--- src/rtl/mul_arbiter.sv ---
// rtl/mul_arbiter.sv - two-requester arbiter sharing one combinational 8x8 multiplier
// One operation in flight; round-robin priority flips to the other requester after each response.
module mul_arbiter #(
    parameter int WAIT_CYC = 1
) (
    input  logic        clk,
    input  logic        rst,
    input  logic        req0_valid,
    input  logic [7:0]  req0_a,
    input  logic [7:0]  req0_b,
    output logic        req0_ready,
    input  logic        req1_valid,
    input  logic [7:0]  req1_a,
    input  logic [7:0]  req1_b,
    output logic        req1_ready,
    output logic        rsp0_valid,
    output logic [15:0] rsp0_y,
    input  logic        rsp0_ready,
    output logic        rsp1_valid,
    output logic [15:0] rsp1_y,
    input  logic        rsp1_ready,
    output logic [7:0]  mul_a,
    output logic [7:0]  mul_b,
    input  logic [15:0] mul_y,
    output logic        busy,
    output logic [15:0] done_cnt
);
    typedef enum logic [1:0] {S_IDLE, S_WAIT, S_RESP} state_t;

    localparam logic [3:0] CNT_LOAD = 4'(WAIT_CYC - 1);

    state_t      r_state;
    state_t      w_state_nxt;
    logic        r_prio;
    logic        r_owner;
    logic [3:0]  r_cnt;
    logic [7:0]  r_op_a;
    logic [7:0]  r_op_b;
    logic [15:0] r_result;
    logic [15:0] r_done_cnt;

    logic w_idle;
    logic w_resp;
    logic w_grant0;
    logic w_grant1;
    logic w_accept;
    logic w_rsp_hs;

    // Sole valid requester wins; on contention the priority pointer decides.
    assign w_grant0   = req0_valid & (~req1_valid | ~r_prio);
    assign w_grant1   = req1_valid & (~req0_valid | r_prio);
    assign w_idle     = (r_state == S_IDLE);
    assign w_resp     = (r_state == S_RESP);
    assign req0_ready = w_idle & ~rst & w_grant0;
    assign req1_ready = w_idle & ~rst & w_grant1;
    assign w_accept   = req0_ready | req1_ready;
    assign w_rsp_hs   = w_resp & (r_owner ? rsp1_ready : rsp0_ready);

    assign rsp0_valid = w_resp & ~r_owner;
    assign rsp1_valid = w_resp & r_owner;
    assign rsp0_y     = rsp0_valid ? r_result : 16'h0000;
    assign rsp1_y     = rsp1_valid ? r_result : 16'h0000;
    assign mul_a      = r_op_a;
    assign mul_b      = r_op_b;
    assign busy       = ~w_idle;
    assign done_cnt   = r_done_cnt;

    always_ff @(posedge clk) begin
        if (rst) begin
            r_state <= S_IDLE;
        end else begin
            r_state <= w_state_nxt;
        end
    end

    always_comb begin
        w_state_nxt = r_state;
        case (r_state)
            S_IDLE:  if (w_accept) w_state_nxt = S_WAIT;
            S_WAIT:  if (r_cnt == 4'd0) w_state_nxt = S_RESP;
            S_RESP:  if (w_rsp_hs) w_state_nxt = S_IDLE;
            default: w_state_nxt = S_IDLE;
        endcase
    end

    always_ff @(posedge clk) begin
        if (rst) begin
            r_prio     <= 1'b0;
            r_owner    <= 1'b0;
            r_cnt      <= 4'd0;
            r_op_a     <= 8'd0;
            r_op_b     <= 8'd0;
            r_result   <= 16'd0;
            r_done_cnt <= 16'd0;
        end else begin
            if (w_accept) begin
                r_op_a  <= req1_ready ? req1_a : req0_a;
                r_op_b  <= req1_ready ? req1_b : req0_b;
                r_owner <= req1_ready;
                r_cnt   <= CNT_LOAD;
            end
            // The multiplier has settled once the countdown reaches zero.
            if (r_state == S_WAIT) begin
                if (r_cnt == 4'd0) begin
                    r_result <= mul_y;
                end else begin
                    r_cnt <= r_cnt - 4'd1;
                end
            end
            if (w_rsp_hs) begin
                r_prio     <= ~r_owner;
                r_done_cnt <= r_done_cnt + 16'd1;
            end
        end
    end
endmodule
--- config.mk ---
export PLATFORM = asap7
export DESIGN_NAME = mul_arbiter
export DESIGN_NICKNAME = d
export VERILOG_FILES = /design/src/rtl/mul_arbiter.sv
export SDC_FILE = /design/constraint.sdc
export NUM_CORES = 1
export LEC_CHECK = 0
export ABC_AREA = 1
export BUFFER_PORTS_ARGS = -buffer_cell BUFx2_ASAP7_75t_R
export CORE_ASPECT_RATIO = 1.1
export CORE_MARGIN = 1
export CORE_UTILIZATION = 26
export CORNER = BC
export CTS_BUF_LIST = BUFx4_ASAP7_75t_R BUFx8_ASAP7_75t_R
export DETAILED_ROUTE_END_ITERATION = 12
export PLACE_DENSITY_LB_ADDON = 0.25
export SYNTH_ARGS = -nofsm -noshare
export SYNTH_HDL_FRONTEND = slang
export SYNTH_SLANG_ARGS = --single-unit
--- constraint.sdc ---
# times in ps, capacitances in fF
create_clock -name clk -period 180 [get_ports clk]
set_clock_uncertainty 15 [all_clocks]
set_input_delay 9 -clock clk [delete_from_list [all_inputs] [get_ports clk]]
set_output_delay 9 -clock clk [all_outputs]
set_load 10 [all_outputs]
# Word-level counts from Yosys, hierarchy flattened
# Cells that the tools add are included.
# word_totals
reg_bits	56
word_cells	48
out_inout_bits	69
input_bits	54
# classes
mux	12
n_addsub	2
bitwise_logic	17
n_eq_ne	5
n_reduce_logical	4
# op_table
operator	n
$mux 16	2
$add 16x1->16 const B	1
$mux 8	2
$mux 4	3
$and 1x1->1	8
$mux 2	3
$not 1->1	6
$pmux 2 s3	1
$logic_not 4->1	1
$ne 2x1->1 const B	2
$sub 4x1->4 const B	1
$or 1x1->1	3
$reduce_and 3->1	1
$eq 2x1->1 const B	1
$eq 2x2->1 const B	1
$logic_not 2->1	1
$ne 2x2->1 const B	1
$reduce_and 2->1	1
$mux 1	1

# Depth between registers and ports, before layout
# Gate-level depths: netlist (run 1).
# logic_depth
word_depth	8
depth_mapped	9
ltp_nobuf	8

# Worst setup path after synthesis (run 1)
# No wires, ideal clock.
# synth_path
kind	flip-flop to flip-flop
startpoint	register r_state[0]
endpoint	register r_op_a[0] (netlist: mul_a[0])
synth_period_minus_slack_ps	220.4
stages_incl_launch_ff	9
arrival_time_ps	193.8
path_buffers	1
t_required_ps	153.4
path_slack_ps	-40.4
setup_ps	11.6
path_cell_list	DFFHQNx1 NAND2x2 NOR2x2 NAND2x2 INVx5 BUFx12f NAND2x1 AO21x1 AOI21x1
# synth_between
elab_chain_len	4
word_cells_on_any_way	6
classes_between	mux (1); bitwise (4); reduce/logical (1)
# synth_rtl
item	line_no	source
start: declaration	32	state_t r_state;
start signal: assignment	72	r_state <= w_state_nxt;
$logic_not 2->1 (*)	52	assign w_idle = (r_state == S_IDLE);
$and 1x1->1 (*) (2 in series)	55	assign req1_ready = w_idle & ~rst & w_grant1;
net req1_ready	15	output logic req1_ready,
$mux 8 or $or 1x1->1 (tied branches)	97, 56	
end signal: assignment	97	r_op_a <= req1_ready ? req1_a : req0_a;
end: declaration	37	logic [7:0] r_op_a;
# The timed path passes the listed nets; every way through them passes the cells marked *.
# A chain may end at the register's enable or synchronous reset.

# Worst setup path after layout (run 1)
# layout_path
startpoint	register r_state[0]
endpoint	register r_op_b[3] (netlist: mul_b[3])
# layout_between
elab_chain_len	4
word_cells_on_any_way	6
classes_between	mux (1); bitwise (4); reduce/logical (1)
# layout_rtl
item	line_no	source
$logic_not 2->1 (*)	52	
$and 1x1->1 (*)	54, 55	
$and 1x1->1, on equally long branches	55, 54	
$mux 8 or $or 1x1->1 (tied branches)	98, 56	
end signal: assignment	98	r_op_b <= req1_ready ? req1_b : req0_b;
end: declaration	38	logic [7:0] r_op_b;
# Mark *: on every way between the ends. The rest lies on a longest branch, timed or not.

==> metrics.json, run 1 <==
{
  "irDropWorstVdd": {"value": 4580, "unit": "uV"},
  "mappedNetlistNets": {"value": 443},
  "clock_tree_buffer_depth": {"value": 2},
  "routedWlPerCell": {"value": 1.59, "unit": "microns"},
  "finalHoldViolCount": {"value": 0},
  "cp-start-kind": {"value": "register"},
  "via_per_inst": {"value": 5.48},
  "port_buffers": {"value": 122},
  "netlist_instances": {"value": 389},
  "vias_in_the_first_global_route": {"value": 4261},
  "area_growth_syn_to_layout": {"value": 74.8, "unit": "%"},
  "final_util": {"value": 0.460},
  "synth_seq_cells": {"value": 56},
  "hold_class": {"value": "input port to register"},
  "tightest_slew": {"value": 93.7, "unit": "ps"},
  "crit_family": {"value": "buffers and inverters"},
  "drc": {"value": 0},
  "power": {"value": 1120, "unit": "uW"},
  "most_common_cell_after_layout_fill_and_taps_aside": {"value": "BUFx2"},
  "worstPathMaxFanout": {"value": 6},
  "detailed_place_hpwl": {"value": 849, "unit": "microns"},
  "cts.sink_count": {"value": 56},
  "worst_skew_pair.late_latency": {"value": 46, "unit": "ps"},
  "required": {"value": 199, "unit": "ps"},
  "critical_path_buf_inv_count": {"value": 4},
  "layout.cells.most_common_list": {"value": "BUFx2, INVx1, DFFHQNx1, BUFx6f"},
  "grt.total_usage": {"value": 0.0648},
  "rrSetupSlack": {"value": -33, "unit": "ps"},
  "detail_route.first_pass.iterations": {"value": 4},
  "start_util": {"value": 0.263},
  "dieHeight": {"value": 15.9, "unit": "microns"},
  "timing.setup.critical_path_class": {"value": "register to register"},
  "antenna_violating_nets_post_route": {"value": 0},
  "clk_root_buffer_cell": {"value": "BUFx4"},
  "worst_ep_arrival_time": {"value": 231, "unit": "ps"},
  "floorplan.core_area": {"value": 173, "unit": "sq um"},
  "detail_route.wirelength.m2": {"value": 445, "unit": "microns"},
  "failed_checks": {"value": "setup timing"},
  "overflow_after_grt": {"value": 0},
  "post_synth_instance_area": {"value": 45.4, "unit": "sq um"},
  "dpl-instance-area": {"value": 59.4, "unit": "sq um"},
  "drtIter0Drc": {"value": 24},
  "die-width": {"value": 14.6, "unit": "microns"},
  "rows": {"value": 51},
  "total_via_count_in_the_routed_design": {"value": 4479},
  "stdcell_area": {"value": 79.3, "unit": "sq um"},
  "nNetsFinal": {"value": 770},
  "synth_async_sr_flop_share": {"value": 0},
  "grt_setup_unrepaired": {"value": "true"},
  "fin_ws": {"value": -32.6, "unit": "ps"},
  "outcome": {"value": "complete, but fails checks"},
  "critical_path.max_stage_delay": {"value": 50, "unit": "ps"},
  "full_die_area": {"value": 231, "unit": "sq um"},
  "num_antenna_cells": {"value": 0},
  "gp_congestion": {"value": 0.557},
  "worst_max_slew_margin_expressed_relative_to_the_limit": {"value": 0.707},
  "cts-buffers-inserted": {"value": 5},
  "ios": {"value": 123},
  "synth.distinct_cells": {"value": 27},
  "maxCapViolations": {"value": 0},
  "slew_viol_final": {"value": 0},
  "finalSetupViolCount": {"value": 71},
  "tritoncts": {"value": "built"},
  "crit_path_cell_trace": {"value": "BUFx3 -> NAND2x2 -> NOR2x2 -> BUFx6f -> NAND2x2 -> BUFx6f -> BUFx12f -> NAND2x2 -> AO21x1 -> AOI21x1"},
  "cts_htree_levels": {"value": 2},
  "post_synth.cell_area_avg": {"value": 0.117, "unit": "sq um"},
  "worst_path_most_repeated_cell": {"value": "NAND2x2"},
  "achievable-frequency": {"value": 4.70, "unit": "GHz"},
  "p_leak": {"value": 0.0566, "unit": "uW"},
  "setup_total_negative_slack": {"value": -1600, "unit": "ps"},
  "min_period": {"value": 213, "unit": "ps"},
  "finalWirelength": {"value": 1300, "unit": "microns"},
  "layout_worst_path_cycle_share": {"value": 1.18},
  "dr_wl_m4": {"value": 153, "unit": "microns"},
  "grt_pass1_wl": {"value": 1930, "unit": "microns"},
  "worst_setup_hold_path_clk_slew": {"value": 23, "unit": "ps"},
  "cpMaxStageDelayCell": {"value": "DFFHQNx2"},
  "worstSetupEndpointType": {"value": "register"},
  "pwr_density_cell": {"value": 14100, "unit": "nW/um^2"},
  "seq_area_frac_synth": {"value": 0.360},
  "ys_dominant_reg_cell": {"value": "DFFHQNx1"},
  "m3_length": {"value": 651, "unit": "microns"},
  "yosys_warnings": {"value": 1},
  "layout-drive-gt1-share": {"value": 0.596},
  "grt_start_max_net_pins": {"value": 19}
}
## path summary, 6_finish.rpt
path                                    from            to  depth (start not counted)
worst max-delay path              r_state[0]      mul_b[3]                         10
worst min-delay path               req1_b[1]      mul_b[1]                          6
worst max register to register    r_state[0]      mul_b[3]                         10
worst min register to register  done_cnt[12]  done_cnt[12]                          1
## synth_stat cells (all sizes together), types with 2 or more instances
| cell type | instances | area (sq um) |
|---|---|---|
| OR3 | 3 | 0.262 |
| BUF | 20 | 1.76 |
| NAND3 | 4 | 0.642 |
| AOI211 | 2 | 0.350 |
| INV | 66 | 3.02 |
| AND2 | 9 | 0.787 |
| NAND2 | 64 | 5.72 |
| OAI21 | 7 | 0.816 |
| AO21 | 23 | 2.01 |
| OA211 | 2 | 0.233 |
| AOI21 | 41 | 4.78 |
| AND3 | 44 | 3.85 |
| OR4 | 2 | 0.204 |
| DFFHQN | 56 | 16.3 |
| OA21 | 18 | 1.84 |
| NOR2 | 25 | 2.36 |
## registers in the layout, indices dropped and copies added (netlist names)
name      count
done_cnt     16
r_result     16
mul_a         8
mul_b         8
r_cnt         4
r_state       2
r_owner       1
r_prio        1
## area by class of cell
class | count | area (sq um)
Sequential cell | 56 | 16.4
Clock buffer | 6 | 0.612
Fill cell | 817 | 93.2
Clock inverter | 1 | 0.0583
Multi-Input combinational cell | 247 | 26.3
Timing Repair Buffer | 340 | 29.9
Tap cell | 102 | 2.97
Inverter | 66 | 3.08
## worst register-to-register path, stage delays in order (launching register included)
cell and delay [ps]:
DFFHQNx2 50, BUFx3 19, NAND2x2 11, NOR2x2 11
BUFx6f 14, NAND2x2 11, BUFx6f 18, BUFx12f 16
NAND2x2 10, AO21x1 17, AOI21x1 9
## metrics by stage
step           hold slack [ps]  instances  setup WS (ps)
5_1_grt                  0.849        818          -38.9
3_3_place_gp              11.3        626          -6.07
2_1_floorplan           -0.427        389          -33.5
4_1_cts                  -15.1        779          -32.9
6_report                  2.86        818          -32.6
3_5_place_dp              11.3        626          -7.97
## power breakdown
| group | switching, uW | internal, uW | leakage [uW] |
|---|---|---|---|
| clock network | 148 | 82.5 | 0.000489 |
| logic | 193 | 183 | 0.0468 |
| registers | 12.4 | 497 | 0.00931 |
| total | 354 | 762 | 0.0566 |
## metal layers
| metal | vias up | global-route usage | share of wire |
|---|---|---|---|
| M5 | 0 | 0.0200 | 0.036 |
| M2 | 2271 | 0.121 | 0.34 |
| M1 | 1888 | - | - |
| M6 | 0 | 0 | 0 |
| M4 | 47 | 0.0362 | 0.12 |
| M7 | - | 0 | 0 |
| M3 | 273 | 0.139 | 0.50 |
## timing repair
action	CTS	global route
pin swaps	19	32
endpoints found under the setup margin	59	75
endpoints found under the hold margin	43	18
hold buffers	131	34
resized for setup	135	22
gates cloned	4	1
setup buffers	11	5
## logic make-up after synthesis
kind of cell / share of synthesized area
simple gates: 0.310
compound gates: 0.221
buf+inv: 0.105
flops: 0.360
xor+xnor: 0.00353
Power figures use the tool's default switching activity.
==> inputs of run 2 (changes only) <==
--- a/config.mk
+++ b/config.mk
@@ -13,7 +13,6 @@
 export CORNER = BC
 export CTS_BUF_LIST = BUFx4_ASAP7_75t_R BUFx8_ASAP7_75t_R
 export DETAILED_ROUTE_END_ITERATION = 12
-export PLACE_DENSITY_LB_ADDON = 0.25
 export SYNTH_ARGS = -nofsm -noshare
 export SYNTH_HDL_FRONTEND = slang
 export SYNTH_SLANG_ARGS = --single-unit
==> metrics.json, run 2 (same netlist as run 1, synthesis figures left out) <==
{
  "outcome": {"value": "complete, but fails checks"},
  "failed_checks": {"value": "setup timing"},
  "grt_setup_unrepaired": {"value": "true"},
  "routedWlPerCell": {"value": 1.55, "unit": "microns"},
  "hold_depth": {"value": 7},
  "slew_viol_final": {"value": 0},
  "cp-start-kind": {"value": "register"},
  "start_util": {"value": 0.263},
  "p_leak": {"value": 0.0558, "unit": "uW"},
  "worst_max_slew_margin_expressed_relative_to_the_limit": {"value": 0.687},
  "dieHeight": {"value": 15.9, "unit": "microns"},
  "grt_start_max_net_pins": {"value": 43},
  "layout_worst_path_cycle_share": {"value": 1.19},
  "finalHoldViolCount": {"value": 0},
  "required": {"value": 156, "unit": "ps"},
  "timing.setup.critical_path_class": {"value": "register to primary output"},
  "full_die_area": {"value": 231, "unit": "sq um"},
  "worstSetupEndpointType": {"value": "primary output"},
  "detail_route.first_pass.iterations": {"value": 4},
  "grt_pass1_wl": {"value": 1960, "unit": "microns"},
  "finalWirelength": {"value": 1280, "unit": "microns"},
  "maxCapViolations": {"value": 0},
  "antenna_violating_nets_post_route": {"value": 0},
  "vias_in_the_first_global_route": {"value": 4437},
  "worst_ep_arrival_time": {"value": 191, "unit": "ps"},
  "most_common_cell_after_layout_fill_and_taps_aside": {"value": "BUFx2"},
  "clk_root_buffer_cell": {"value": "BUFx4"},
  "nNetsFinal": {"value": 774},
  "rows": {"value": 51},
  "drc": {"value": 0},
  "achievable-frequency": {"value": 4.66, "unit": "GHz"},
  "total_via_count_in_the_routed_design": {"value": 4451},
  "num_antenna_cells": {"value": 0},
  "detailed_place_hpwl": {"value": 824, "unit": "microns"},
  "timing.critical_path.from": {"value": "r_state[0]"},
  "fin_ws": {"value": -34.5, "unit": "ps"},
  "overflow_after_grt": {"value": 0},
  "die-width": {"value": 14.6, "unit": "microns"},
  "m3_length": {"value": 658, "unit": "microns"},
  "hold_class": {"value": "input port to register"},
  "power": {"value": 1150, "unit": "uW"},
  "min_from": {"value": "rsp1_ready"},
  "dr_wl_m4": {"value": 123, "unit": "microns"},
  "min_period": {"value": 215, "unit": "ps"},
  "tritoncts": {"value": "built"},
  "final_util": {"value": 0.457},
  "drtIter0Drc": {"value": 85},
  "cts.sink_count": {"value": 56},
  "cts_htree_levels": {"value": 2},
  "cts-buffers-inserted": {"value": 5},
  "worst_setup_hold_path_clk_slew": {"value": 22, "unit": "ps"},
  "worstRegToRegCells": {"value": 9},
  "clock_tree_buffer_depth": {"value": 2},
  "layout.cells.most_common_list": {"value": "BUFx2, INVx1, NAND2x1, BUFx6f, DFFHQNx1"},
  "rrSetupSlack": {"value": -22, "unit": "ps"},
  "layout-drive-gt1-share": {"value": 0.587},
  "tightest_slew": {"value": 100, "unit": "ps"},
  "critical_path.reg2reg.startpoint": {"value": "r_state[1]"},
  "critical_path.reg2reg.endpoint": {"value": "mul_b[0]"},
  "final-instance-count-excl-fill": {"value": 823},
  "pwr_density_cell": {"value": 14600, "unit": "nW/um^2"},
  "worst_hold_path.endpoint": {"value": "r_state[1]"},
  "placed_cells": {"value": 628},
  "worst_skew_pair.late_latency": {"value": 46, "unit": "ps"},
  "area_growth_syn_to_layout": {"value": 73.8, "unit": "%"},
  "port_buffers": {"value": 122},
  "via_per_inst": {"value": 5.41},
  "detail_route.wirelength.m2": {"value": 446, "unit": "microns"},
  "ios": {"value": 123},
  "floorplan.core_area": {"value": 173, "unit": "sq um"},
  "irDropWorstVdd": {"value": 5250, "unit": "uV"},
  "gp_congestion": {"value": 0.540},
  "worstPathMaxFanout": {"value": 8},
  "finalSetupViolCount": {"value": 86},
  "grt.total_usage": {"value": 0.0653}
}
-- run 2: cell count changes in the layout (fill, tap and decap cells not counted), moves of 2 or more --
cell | before | now
BUFx3 | 32 | 34
AND3x2 | 7 | 10
INVx1 | 59 | 57
NAND2x2 | 23 | 10
BUFx12f | 5 | 2
BUFx6f | 50 | 54
NAND2x1 | 41 | 54
AND3x1 | 35 | 33
-- run 2: metrics by stage --
stage          hold WS (ps)  cell area [sq um]  TNS (ps)  setup WS (ps)
2_1_floorplan        -0.427               46.0      -840          -33.5
3_3_place_gp           11.3               59.9      -175          -13.2
3_5_place_dp           11.3               59.9      -234          -16.5
4_1_cts               -8.04               76.1     -1534          -31.5
5_1_grt                2.85               78.9     -2166          -41.5
6_report               3.83               78.9     -1621          -34.5
-- run 2: repair_timing --
action,4_1_cts,5_1_grt
hold buffers,133,33
endpoints found under the setup margin,75,90
pin swaps,30,13
setup buffers,18,1
gates resized for setup,130,8
hold endpoints to repair,40,17
gates cloned,3,0
-- run 2: area by class of cell --
cell class | count | area [sq um]
inverter | 66 | 3.12
multi-input combinational | 247 | 25.5
tap | 102 | 2.97
sequential | 56 | 16.4
clock buffer | 8 | 0.889
timing repair buffer | 344 | 30.0
fill | 773 | 93.6
-- run 2: worst max-delay path by stage --
stage | to | slack, ps
3_5_place_dp | done_cnt[15] | -17
3_3_place_gp | done_cnt[15] | -13
5_1_grt | rsp0_y[10] | -41
2_1_floorplan | mul_a[0] | -33
4_1_cts | rsp0_y[14] | -32
6_report | rsp0_y[13] | -35
-- run 2: where the power goes --
part / total (uW) / internal (uW) / switching, uW
Sequential: 510 / 497 / 12.7
Clock: 268 / 118 / 149
Combinational: 374 / 184 / 189
Total: 1150 / 800 / 351
-- run 2: layer usage --
| layer | track usage | part of all wire | vias to the layer above |
|---|---|---|---|
| M5 | 0.0173 | 0.037 | 0 |
| M6 | 0 | 0 | 0 |
| M2 | 0.122 | 0.35 | 2272 |
| M7 | 0 | 0 | - |
| M1 | - | - | 1896 |
| M3 | 0.147 | 0.52 | 237 |
| M4 | 0.0281 | 0.096 | 46 |
-- run 2: critical path, stage by stage, from the launching register on --
cell and delay (ps):
DFFHQNx2 53, INVx3 9, NOR2x2 9, BUFx6f 16
BUFx6f 16, AND3x1 21, BUFx6f 18
==> inputs of run 3 (changes only) <==
--- a/config.mk
+++ b/config.mk
@@ -13,6 +13,7 @@
 export CORNER = BC
 export CTS_BUF_LIST = BUFx4_ASAP7_75t_R BUFx8_ASAP7_75t_R
 export DETAILED_ROUTE_END_ITERATION = 12
+export SETUP_SLACK_MARGIN = 10.0
 export SYNTH_ARGS = -nofsm -noshare
 export SYNTH_HDL_FRONTEND = slang
 export SYNTH_SLANG_ARGS = --single-unit
==> metrics.json, run 3 (same netlist as run 1, synthesis figures left out) <==
{
  "outcome": {"value": "complete, but fails checks"},
  "failed_checks": {"value": "setup timing"},
  "cp-start-kind": {"value": "register"},
  "start_util": {"value": 0.263},
  "clock_tree_buffer_depth": {"value": 2},
  "ios": {"value": 123},
  "area_growth_syn_to_layout": {"value": 73.3, "unit": "%"},
  "dr_wl_m4": {"value": 134, "unit": "microns"},
  "die-width": {"value": 14.6, "unit": "microns"},
  "finalHoldViolCount": {"value": 0},
  "total_via_count_in_the_routed_design": {"value": 4518},
  "overflow_after_grt": {"value": 0},
  "detail_route.wirelength.m2": {"value": 460, "unit": "microns"},
  "crit_path_cell_trace": {"value": "NOR2x2 -> BUFx12f -> AND3x1 -> BUFx6f"},
  "finalSetupViolCount": {"value": 88},
  "detailed_place_hpwl": {"value": 823, "unit": "microns"},
  "layout-drive-gt1-share": {"value": 0.584},
  "hold_class": {"value": "input port to register"},
  "routedWlPerCell": {"value": 1.62, "unit": "microns"},
  "finalWirelength": {"value": 1330, "unit": "microns"},
  "detail_route.first_pass.iterations": {"value": 4},
  "via_per_inst": {"value": 5.51},
  "nNetsFinal": {"value": 771},
  "critical_path.max_stage_delay": {"value": 55, "unit": "ps"},
  "tightest_slew": {"value": 96.9, "unit": "ps"},
  "cts-buffers-inserted": {"value": 5},
  "pwr_density_cell": {"value": 14700, "unit": "nW/um^2"},
  "cts.sink_count": {"value": 56},
  "drtIter0Drc": {"value": 37},
  "m3_length": {"value": 683, "unit": "microns"},
  "worst_max_slew_margin_expressed_relative_to_the_limit": {"value": 0.697},
  "gp_congestion": {"value": 0.543},
  "grt.total_usage": {"value": 0.0667},
  "worst_setup_hold_path_clk_slew": {"value": 22, "unit": "ps"},
  "num-fill-cells": {"value": 840},
  "layout_worst_path_cycle_share": {"value": 1.16},
  "worstRegToRegCells": {"value": 10},
  "antenna_violating_nets_post_route": {"value": 0},
  "required": {"value": 156, "unit": "ps"},
  "worstSetupEndpointType": {"value": "primary output"},
  "min_period": {"value": 208, "unit": "ps"},
  "full_die_area": {"value": 231, "unit": "sq um"},
  "worst_skew_pair.late_latency": {"value": 45, "unit": "ps"},
  "rows": {"value": 51},
  "final_util": {"value": 0.456},
  "slew_viol_final": {"value": 0},
  "worstPathMaxFanout": {"value": 16},
  "port_buffers": {"value": 122},
  "dieHeight": {"value": 15.9, "unit": "microns"},
  "layout.cells.most_common_list": {"value": "BUFx2, INVx1, BUFx6f, NAND2x1, DFFHQNx1"},
  "grt_pass1_wl": {"value": 1980, "unit": "microns"},
  "multi_input_logic_area": {"value": 25.3, "unit": "sq um"},
  "fin_ws": {"value": -28.4, "unit": "ps"},
  "dpl-instance-area": {"value": 59.1, "unit": "sq um"},
  "timing.setup.critical_path_class": {"value": "register to primary output"},
  "maxCapViolations": {"value": 0},
  "irDropWorstVdd": {"value": 4960, "unit": "uV"},
  "most_common_cell_after_layout_fill_and_taps_aside": {"value": "BUFx2"},
  "worst_ep_arrival_time": {"value": 184, "unit": "ps"},
  "p_leak": {"value": 0.0559, "unit": "uW"},
  "grt_start_max_net_pins": {"value": 27},
  "stdcell_area": {"value": 78.6, "unit": "sq um"},
  "cts_htree_levels": {"value": 2},
  "vias_in_the_first_global_route": {"value": 4376},
  "clk_root_buffer_cell": {"value": "BUFx4"},
  "floorplan.core_area": {"value": 173, "unit": "sq um"},
  "hold_depth": {"value": 6},
  "grt_setup_unrepaired": {"value": "true"},
  "num_antenna_cells": {"value": 0},
  "highest_routing_layer_actually_used": {"value": "M7"},
  "seq_area": {"value": 16.4, "unit": "sq um"},
  "cpMaxStageDelayCell": {"value": "DFFHQNx2"},
  "tritoncts": {"value": "built"},
  "drc": {"value": 0},
  "achievable-frequency": {"value": 4.80, "unit": "GHz"}
}
-- run 3: cell count changes in the layout (fill, tap and decap cells not counted), moves of 2 or more --
cell / change
BUFx2: -3
AND3x1: +2
BUFx3: -2
BUFx4: -2
INVx1: -2
INVx3: +2
-- run 3: layer usage --
layer | vias to the layer above | global-route usage
M6 | 2 | 0
M2 | 2288 | 0.127
M1 | 1890 | -
M5 | 2 | 0.0220
M7 | - | 0
M4 | 59 | 0.0276
M3 | 277 | 0.146
-- run 3: through the flow --
stage / setup WS [ps] / hold slack (ps) / total power [uW] / setup TNS, ps / instances
2_1_floorplan: -33.5 / -0.427 / 716 / -835 / 389
3_3_place_gp: -8.35 / 11.2 / 777 / -105 / 623
3_5_place_dp: -9.68 / 11.2 / 779 / -156 / 623
4_1_cts: -27.4 / -15.5 / 1140 / -1643 / 780
5_1_grt: -34.0 / 0.479 / 1190 / -2076 / 820
6_report: -28.4 / 2.70 / 1160 / -1648 / 820
-- run 3: critical path, delay by kind of cell, from the launching register on --
family | cells | cell delay (ps)
buf+inv | 2 | 35
flops | 1 | 55
simple gates | 2 | 42
-- run 3: report_power, final --
part	internal, uW	switching [uW]	leakage, uW
logic	181	191	0.0459
clock network	120	154	0.000734
registers	497	12.4	0.00927
total	798	358	0.0559
-- run 3: cell type report --
class,instances,area share
repair buffers,341,0.379
clock inverters,1,0.000927
inverters,66,0.0412
flip-flops and latches,56,0.208
well taps,102,0.0378
clock buffers,7,0.0109
multi-input cells,247,0.322
-- run 3: path summary, 6_finish.rpt --
check             slack [ps]      endpoint    startpoint
setup / recovery         -28     rsp0_y[9]    r_state[1]
hold / removal             3      mul_b[1]     req0_b[1]
setup reg to reg         -25      mul_a[2]    r_state[0]
hold reg to reg           21  done_cnt[12]  done_cnt[12]
-- run 3: timing repair --
item                       in CTS  in global routing
gates cloned                    6                  2
setup endpoints to repair      82                 94
pin swaps                      22                 21
hold buffers                  131                 33
setup buffers                  12                  7
resized for setup             147                 13
hold endpoints to repair       39                 17
